[src/rtl/taiga_config.sv]
// rtl/taiga_config.sv - shared configuration package: target vendor and LUTRAM clear-FSM states
package taiga_config;

    typedef enum logic [1:0] {
        XILINX,
        INTEL
    } vendor_t;

    localparam vendor_t FPGA_VENDOR = XILINX;

    typedef enum logic {
        CLEARING,
        READY
    } lutram_clear_state_t;

endpackage

[src/rtl/lutram_1w_1r.sv]
// rtl/lutram_1w_1r.sv - single-write, single-read LUTRAM bank with asynchronous read
module lutram_1w_1r #(
    parameter int WIDTH = 32,
    parameter int DEPTH = 32
) (
    input  logic                     clk,
    input  logic [$clog2(DEPTH)-1:0] waddr,
    input  logic                     ram_write,
    input  logic [WIDTH-1:0]         new_ram_data,
    input  logic [$clog2(DEPTH)-1:0] raddr,
    output logic [WIDTH-1:0]         ram_data_out
);

    // No reset: contents are cleared by the owner's post-reset sweep.
    logic [WIDTH-1:0] mem_q [DEPTH];

    always_ff @(posedge clk) begin
        if (ram_write)
            mem_q[waddr] <= new_ram_data;
    end

    assign ram_data_out = mem_q[raddr];

endmodule

[src/rtl/lutram_mw_1r.sv]
// rtl/lutram_mw_1r.sv - multi-write/single-read LUTRAM using an LVT; LUTRAM_MW_WRITE_BYPASS_EN enables write forwarding
module lutram_mw_1r
    import taiga_config::*;
#(
    parameter int WIDTH           = 32,
    parameter int DEPTH           = 32,
    parameter int NUM_WRITE_PORTS = 2
) (
    input  logic                       clk,
    input  logic                       rst,
    input  logic [$clog2(DEPTH)-1:0]   waddr [NUM_WRITE_PORTS],
    input  logic [NUM_WRITE_PORTS-1:0] ram_write,
    input  logic [WIDTH-1:0]           new_ram_data [NUM_WRITE_PORTS],
    input  logic [$clog2(DEPTH)-1:0]   raddr,
    output logic [WIDTH-1:0]           ram_data_out,
    output logic                       init_done
);

    localparam int ADDR_W = $clog2(DEPTH);
    localparam int LVT_W  = $clog2(NUM_WRITE_PORTS);

    lutram_clear_state_t state_q, state_d;
    logic [ADDR_W-1:0]   cnt_q, cnt_d;
    logic [LVT_W-1:0]    lvt_q [DEPTH];
    logic [LVT_W-1:0]    lvt_d [DEPTH];
    logic                clearing;

    logic [NUM_WRITE_PORTS-1:0] bank_we;
    logic [ADDR_W-1:0]          bank_waddr [NUM_WRITE_PORTS];
    logic [WIDTH-1:0]           bank_wdata [NUM_WRITE_PORTS];
    logic [WIDTH-1:0]           bank_rdata [NUM_WRITE_PORTS];
    logic [WIDTH-1:0]           read_data;

    assign clearing  = (state_q == CLEARING);
    assign init_done = (state_q == READY);

    always_comb begin
        state_d = state_q;
        cnt_d   = cnt_q;
        if (state_q == CLEARING) begin
            // Counter holds at DEPTH-1 rather than wrapping; READY takes over.
            if (cnt_q == ADDR_W'(DEPTH - 1))
                state_d = READY;
            else
                cnt_d = cnt_q + ADDR_W'(1);
        end
    end

    always_ff @(posedge clk) begin
        if (rst) begin
            state_q <= CLEARING;
            cnt_q   <= '0;
        end else begin
            state_q <= state_d;
            cnt_q   <= cnt_d;
        end
    end

    always_comb begin
        for (int w = 0; w < NUM_WRITE_PORTS; w++) begin
            bank_we[w]    = ram_write[w] & ~clearing;
            bank_waddr[w] = waddr[w];
            bank_wdata[w] = new_ram_data[w];
        end
        if (clearing) begin
            bank_we[0]    = 1'b1;
            bank_waddr[0] = cnt_q;
            bank_wdata[0] = '0;
        end
    end

    // Ascending loop: the highest-indexed writer of an address owns it.
    always_comb begin
        lvt_d = lvt_q;
        if (clearing) begin
            lvt_d[cnt_q] = '0;
        end else begin
            for (int w = 0; w < NUM_WRITE_PORTS; w++) begin
                if (ram_write[w])
                    lvt_d[waddr[w]] = LVT_W'(w);
            end
        end
    end

    always_ff @(posedge clk) begin
        lvt_q <= lvt_d;
    end

    for (genvar g = 0; g < NUM_WRITE_PORTS; g++) begin : g_bank
        lutram_1w_1r #(
            .WIDTH (WIDTH),
            .DEPTH (DEPTH)
        ) u_bank (
            .clk          (clk),
            .waddr        (bank_waddr[g]),
            .ram_write    (bank_we[g]),
            .new_ram_data (bank_wdata[g]),
            .raddr        (raddr),
            .ram_data_out (bank_rdata[g])
        );
    end

    always_comb begin
        read_data = '0;
        for (int w = 0; w < NUM_WRITE_PORTS; w++) begin
            if (lvt_q[raddr] == LVT_W'(w))
                read_data = bank_rdata[w];
        end
`ifdef LUTRAM_MW_WRITE_BYPASS_EN
        for (int w = 0; w < NUM_WRITE_PORTS; w++) begin
            if (ram_write[w] && (waddr[w] == raddr))
                read_data = new_ram_data[w];
        end
`endif
        ram_data_out = clearing ? '0 : read_data;
    end

endmodule

[config.mk]
export PLATFORM = asap7
export DESIGN_NAME = lutram_mw_1r
export DESIGN_NICKNAME = d
export VERILOG_FILES = /design/src/rtl/taiga_config.sv /design/src/rtl/lutram_1w_1r.sv /design/src/rtl/lutram_mw_1r.sv
export SDC_FILE = /design/constraint.sdc
export NUM_CORES = 2
export LEC_CHECK = 0
export ABC_CLOCK_PERIOD_IN_PS = 370
export BUFFER_PORTS_ARGS = -buffer_cell BUFx2_ASAP7_75t_R
export CORE_UTILIZATION = 55
export CORNER = BC
export DETAILED_ROUTE_END_ITERATION = 8
export GPL_ROUTABILITY_DRIVEN = 0
export PLACE_DENSITY = 0.74
export SYNTH_ARGS = -nofsm -noshare
export SYNTH_HDL_FRONTEND = slang
export SYNTH_HIERARCHICAL = 1
export SYNTH_MINIMUM_KEEP_SIZE = 0
export SYNTH_SLANG_ARGS = --single-unit
export TNS_END_PERCENT = 1
[constraint.sdc]
# times in ps, capacitances in fF
create_clock -name clk -period 370 [get_ports clk]
set_input_delay 18.5 -clock clk [delete_from_list [all_inputs] [get_ports clk]]
set_output_delay 18.5 -clock clk [all_outputs]
set_load 0.5 [all_outputs]
* Word-level counts from Yosys, hierarchy flattened
Memory sizes are Yosys's and may differ from the RTL's.
Index checks and enable logic that the tools add are counted.
Widths: inputs -> output; s select.
** Word-level totals
- Logic and storage cells :: 86
- Bits in registers :: 38
- Bits of input ports :: 83
- RAM bits :: 2048
- Memories :: 2
** Operators by class
- Add/subtract/negate cells :: 1
- Muxes and demuxes :: 24
- Reduce and logical (&&, ||, !) cells :: 4
- Equal/unequal tests :: 1
- $lt $le $gt $ge :: 7
- Bitwise gates (word level) :: 13
** Memory list
- g_bank[0].u_bank.mem_q :: depth 32, bits a word 32, read ports 1, clocked after memory_dff 0, wr ports 1, RTL line lutram_1w_1r.sv:15 : logic [WIDTH-1:0] mem_q [DEPTH];
- g_bank[1].u_bank.mem_q :: depth 32, bits a word 32, read ports 1, clocked after memory_dff 0, wr ports 1, RTL line lutram_1w_1r.sv:15
** Operators by type and width (count)
- $mux 32 :: 7
- $and 32x32->32 :: 2
- $not 32->32 :: 2
- $or 32x32->32 :: 1
- $ge 6x6->1 const B :: 4
- $not 5->6 :: 4
- $lt 6x1->1 const B :: 3
- $demux 1 s5 :: 3
- $mux 1 :: 12
- $add 5x1->5 const B :: 1
- $bmux 1 s5 :: 1
- $eq 5x5->1 const B :: 1
- $mux 5 :: 1
- $logic_and 1x1->1 :: 3
- $and 1x1->1 :: 2
- $not 1->1 :: 2
- $reduce_and 2->1 :: 1

* Logic depth before layout (Yosys ltp)
- Word-level depth :: 12
- Mapped depth :: 13
- Depth with buffers taken out :: 8

* Cells and area by module
The synthesis kept the hierarchy.
** By module, submodules not included
- lutram_1w_1r :: cells an instance 5220, times used 2, area an instance 671.934 um2
- lutram_mw_1r :: cells an instance 435, times used 1, area an instance 46.831 um2

* Worst setup path before layout
No wires, ideal clock.
- Path kind :: flip-flop to flip-flop
- Start point :: register state_q (netlist: init_done)
- End point :: memory g_bank[0].u_bank.mem_q[4][11]
- Slack :: 70.4 ps
- Setup time :: 15.1 ps
- Data required time :: 354.9 ps
- Period minus slack after synthesis :: 299.6 ps
- Arrival :: 284.5 ps
- Cell stages (with the launch flop) :: 13
- Path through :: DFFHQNx1 -> INVx1 -> BUFx2 -> BUFx2 -> AO21x1 -> BUFx3 -> INVx1 -> OR3x1 -> OR2x2 -> BUFx3 -> BUFx2 -> NAND2x1 -> OA21x2
** RTL lines
- start: declaration :: RTL line lutram_mw_1r.sv:22 : lutram_clear_state_t state_q, state_d;
- start signal: assignment :: RTL line lutram_mw_1r.sv:54 : state_q <= state_d;
- end: declaration :: RTL line lutram_1w_1r.sv:15

==> impl_metrics.xml <==
<?xml version="1.0" encoding="UTF-8"?>
<metrics>
  <group name="global_route">
    <metric name="grt_first_pass_wirelength" unit="um">50900</metric>
    <metric name="grt_start_max_net_pins" unit="">152</metric>
    <metric name="globalRouteTotalUtil" unit="%">14.9</metric>
    <metric name="first_global_vias" unit="">85000</metric>
    <metric name="total_grt_overflow" unit="">0</metric>
  </group>
  <group name="sta">
    <metric name="max-slew-margin-rel" unit="%">31.6</metric>
    <metric name="max_freq" unit="MHz">2750</metric>
    <metric name="fin_worst_skew" unit="ps">11.2</metric>
    <metric name="finalSetupViolCount" unit="">0</metric>
    <metric name="final-hold-violation-count" unit="">0</metric>
    <metric name="clock_period_minus_worst_slack" unit="ps">363</metric>
    <metric name="min_period_over_period" unit="%">98.2</metric>
    <metric name="worst_slew_pin_slew" unit="ps">219</metric>
    <metric name="timing.setup.tns" unit="ps">0</metric>
    <metric name="final_max_slew_viol_count" unit="">0</metric>
    <metric name="grt_setup_unrepaired" unit="">yes</metric>
  </group>
  <group name="synthesis">
    <metric name="synth.yosys.seq_area_share" unit="%">43.7</metric>
    <metric name="synthesis.instances" unit="">10900</metric>
    <metric name="ys_seq_elements" unit="">2086</metric>
    <metric name="cell_area_synth" unit="sq um">1390</metric>
    <metric name="synth_fp_nets" unit="">11000</metric>
    <metric name="yosys_warnings" unit="">34</metric>
    <metric name="netlist-cell-type-count" unit="">32</metric>
    <metric name="syn_avg_cell_area" unit="sq um">0.128</metric>
  </group>
  <group name="worst_setup_path">
    <metric name="capturing_element_type_of_the_critical_path" unit="">output port</metric>
    <metric name="series_of_cell_instances_along_the_critical_path" unit="">BUFx8 -&gt; BUFx24 -&gt; OA211x2 -&gt; AO21x1 -&gt; OA21x2 -&gt; OR4x1 -&gt; AND2x2 -&gt; AO21x1 -&gt; BUFx2</metric>
    <metric name="worst_ep_required_time" unit="ps">352</metric>
    <metric name="critical_path.max_stage_delay" unit="ps">57</metric>
    <metric name="critPathKind" unit="">primary input to output port</metric>
    <metric name="critPathTopFamily" unit="">compound AO/OA/AOI/OAI gates</metric>
    <metric name="crit_buf_inv" unit="">3</metric>
    <metric name="crit_slowest_cell" unit="">OA211x2_ASAP7_75t_R</metric>
    <metric name="crit_arrival" unit="ps">345</metric>
    <metric name="timing.critical_path.mode_cell" unit="">AO21x1_ASAP7_75t_R</metric>
    <metric name="critPathMaxFanout" unit="">151</metric>
    <metric name="start_kind" unit="">primary input</metric>
  </group>
  <group name="place">
    <metric name="post-dp-hpwl" unit="um">22300</metric>
    <metric name="buffer_ports.inserted" unit="">115</metric>
    <metric name="placed_cell_area" unit="sq um">1380</metric>
  </group>
  <group name="final_layout">
    <metric name="num-nets-final" unit="">10800</metric>
    <metric name="areaGrowthSynthToFinish" unit="%">5.26</metric>
    <metric name="ant_diodes" unit="">0</metric>
    <metric name="drive_above_1_share" unit="%">21.5</metric>
    <metric name="postLayoutCellArea" unit="sq um">1460</metric>
  </group>
  <group name="detailed_routing">
    <metric name="drtIter0Drc" unit="">2891</metric>
    <metric name="drt_drc_violations_left" unit="">0</metric>
    <metric name="detail_route.wirelength" unit="um">35200</metric>
    <metric name="avg_vias_per_cell" unit="">8.65</metric>
    <metric name="dr_total_vias" unit="">98500</metric>
    <metric name="m3RoutedLength" unit="um">16100</metric>
    <metric name="top_layer_used" unit="">M7</metric>
    <metric name="m4_wirelength" unit="um">5740</metric>
    <metric name="drt_pre_antenna_iters" unit="">5</metric>
    <metric name="ant_nets" unit="">0</metric>
    <metric name="m2_length" unit="um">12800</metric>
    <metric name="routedWlPerCell" unit="um">3.09</metric>
  </group>
  <group name="floorplanning">
    <metric name="rows" unit="">185</metric>
    <metric name="io_pins" unit="">116</metric>
    <metric name="initial_core_util" unit="%">55.4</metric>
    <metric name="die-height" unit="um">52.3</metric>
    <metric name="die_area" unit="sq um">2730</metric>
    <metric name="die_width" unit="um">52.3</metric>
    <metric name="placeableCoreArea" unit="sq um">2510</metric>
  </group>
  <group name="clock_network">
    <metric name="maximum_buffer_depth_of_the_clock_tree" unit="">3</metric>
    <metric name="ctsRootBufferMaster" unit="">BUFx16f_ASAP7_75t_R</metric>
    <metric name="htree_num_levels" unit="">3</metric>
    <metric name="tritoncts" unit="">built</metric>
    <metric name="tritoncts.num_buffers" unit="">103</metric>
    <metric name="number_of_clock_sinks" unit="">2086</metric>
    <metric name="clkTransAtPathRegs" unit="ps">19</metric>
    <metric name="worst_skew_pair.late_latency" unit="ps">86</metric>
  </group>
  <group name="power">
    <metric name="cellLeakagePower" unit="nW">993</metric>
    <metric name="cellPowerDensity" unit="nW/um^2">13300</metric>
    <metric name="peakVddDrop" unit="V">0.00630</metric>
  </group>
  <group name="status">
    <metric name="status" unit="">completed</metric>
  </group>
  <group name="flow_run">
    <metric name="max-cap-violations" unit="">0</metric>
  </group>
  <group name="hold_path">
    <metric name="hold_class" unit="">primary input to register</metric>
  </group>
</metrics>
==> through the flow <==
| stage | power, mW | setup slack, ps | hold slack [ps] | util (%) | std cells |
|---|---|---|---|---|---|
| detailed placement | 12.0 | 22.5 | 31.3 | 55.1 | 10900 |
| global route | 19.8 | -1.78 | 8.35 | 58.4 | 11400 |
| floorplan | 11.7 | 70.4 | 13.2 | - | 10900 |
| finish | 19.5 | 6.66 | 15.4 | 58.4 | 11400 |
| CTS | 19.5 | 1.33 | 0.126 | 58.3 | 11400 |
| global placement | 11.9 | 26.6 | 31.1 | 55.1 | 10900 |
==> cells in the final DEF (no fill, tap or decap), types with 3 or more instances in the layout <==
master	netlist	layout
INVx2_ASAP7_75t_R	5	5
AOI21x1_ASAP7_75t_R	5	5
NOR2x1_ASAP7_75t_R	1551	1545
OA211x2_ASAP7_75t_R	216	216
NAND2x2_ASAP7_75t_R	1	3
BUFx6f_ASAP7_75t_R	22	155
AND4x1_ASAP7_75t_R	66	52
AO33x2_ASAP7_75t_R	359	359
OR5x1_ASAP7_75t_R	3	3
INVx6_ASAP7_75t_R	0	3
OR4x1_ASAP7_75t_R	105	105
AND3x2_ASAP7_75t_R	0	4
INVx5_ASAP7_75t_R	0	12
OR3x1_ASAP7_75t_R	36	36
AO221x1_ASAP7_75t_R	21	21
OR2x2_ASAP7_75t_R	13	13
INVx1_ASAP7_75t_R	371	370
BUFx3_ASAP7_75t_R	142	252
NAND2x1_ASAP7_75t_R	2027	2025
DFFHQNx1_ASAP7_75t_R	2086	2085
BUFx16f_ASAP7_75t_R	0	9
AOI22x1_ASAP7_75t_R	18	18
BUFx12_ASAP7_75t_R	0	16
BUFx2_ASAP7_75t_R	871	414
AO21x1_ASAP7_75t_R	1953	1953
AO32x1_ASAP7_75t_R	6	6
AND4x2_ASAP7_75t_R	0	14
AND3x1_ASAP7_75t_R	277	273
NOR2x2_ASAP7_75t_R	0	6
BUFx4f_ASAP7_75t_R	18	9
AO22x1_ASAP7_75t_R	3	3
BUFx24_ASAP7_75t_R	0	112
INVx3_ASAP7_75t_R	4	22
AND2x2_ASAP7_75t_R	153	152
OA21x2_ASAP7_75t_R	535	535
==> worst paths after layout <==
path,end,startpoint,cells after the start,slack [ps]
worst max-delay path,ram_data_out[25],raddr[1],9,7
worst min-delay path,g_bank[0].u_bank/mem_q[19][8],new_ram_data[40],4,15
worst max register to register,g_bank[0].u_bank/mem_q[15][6],cnt_q[4],9,33
worst min register to register,g_bank[0].u_bank/mem_q[21][12],g_bank[0].u_bank/mem_q[21][12],2,45
==> layer usage <==
layer	track usage [%]	vias up
M5	1.54	20
M1	-	36200
M7	0.0323	-
M6	0	2
M3	28.8	7850
M2	38.1	54000
M4	4.27	495
==> cells by family (layout without fill, tap and decap cells) <==
logic type             count (synthesis)  count (layout)  share of synthesized area [%]
AND/OR/NAND/NOR                     4232            4232                           26.8
buffers and inverters               1433            1390                           7.05
AO/OA/AOI/OAI                       3124            3124                           22.4
flip-flops                          2086            2086                           43.7
==> repair_timing <==
item,CTS,global route
gates resized for setup,5,3
cloned,0,0
endpoints found under the hold margin,2037,0
hold buffers,285,0
setup buffers,0,1
setup endpoints to repair,22,19
pin swaps,1,1
==> worst reg2reg max path, stage delays in order, from the launching register on <==
cell and delay (ps):
DFFHQNx1_ASAP7_75t_R 55, INVx1_ASAP7_75t_R 26, AND2x2_ASAP7_75t_R 23, AO21x1_ASAP7_75t_R 38, INVx3_ASAP7_75t_R 24, AND3x1_ASAP7_75t_R 40
AND2x2_ASAP7_75t_R 43, BUFx6f_ASAP7_75t_R 49, NOR2x1_ASAP7_75t_R 15, AO21x1_ASAP7_75t_R 17
==> layout make-up <==
| class | count | area [sq um] |
|---|---|---|
| clock buffer | 155 | 55.4 |
| clock inverter | 41 | 5.29 |
| fill | 12100 | 1040 |
| inverter | 380 | 17.1 |
| multi-input combinational | 7356 | 685 |
| sequential | 2086 | 608 |
| tap | 557 | 16.2 |
| timing repair buffer | 814 | 76.3 |
==> power breakdown <==
group	total, mW	internal (mW)	switching (mW)
registers	9.60	9.22	0.378
logic	2.14	1.11	1.03
clock network	7.74	4.57	3.17
total	19.5	14.9	4.58
==> registers in the layout, indices dropped and copies added (netlist names) <==
register,cells
cnt_q,5
lvt_q,32
init_done,1
g_bank.u_bank/mem_q,2048
==> synthesized netlist by cell type, drive strengths merged <==
cell type	count	area [sq um]
OA33	2	0.292
AOI22	18	2.62
INV	380	16.8
OR3	36	3.15
OAI21	2	0.233
NOR2	1551	136
OA211	216	25.2
AOI221	1	0.204
AO221	21	3.06
OR2	13	1.14
OR5	3	0.350
AOI211	2	0.350
OA21	535	54.6
AND3	277	24.2
AO22	3	0.394
AOI21	5	0.583
DFFHQN	2086	608
AND4	66	6.74
AO33	359	52.3
BUF	1053	81.2
AO21	1954	171
NAND2	2028	177
OR4	105	10.7
AND2	153	13.4
AO32	6	0.700
No activity file was read; power rests on OpenSTA's default activity.
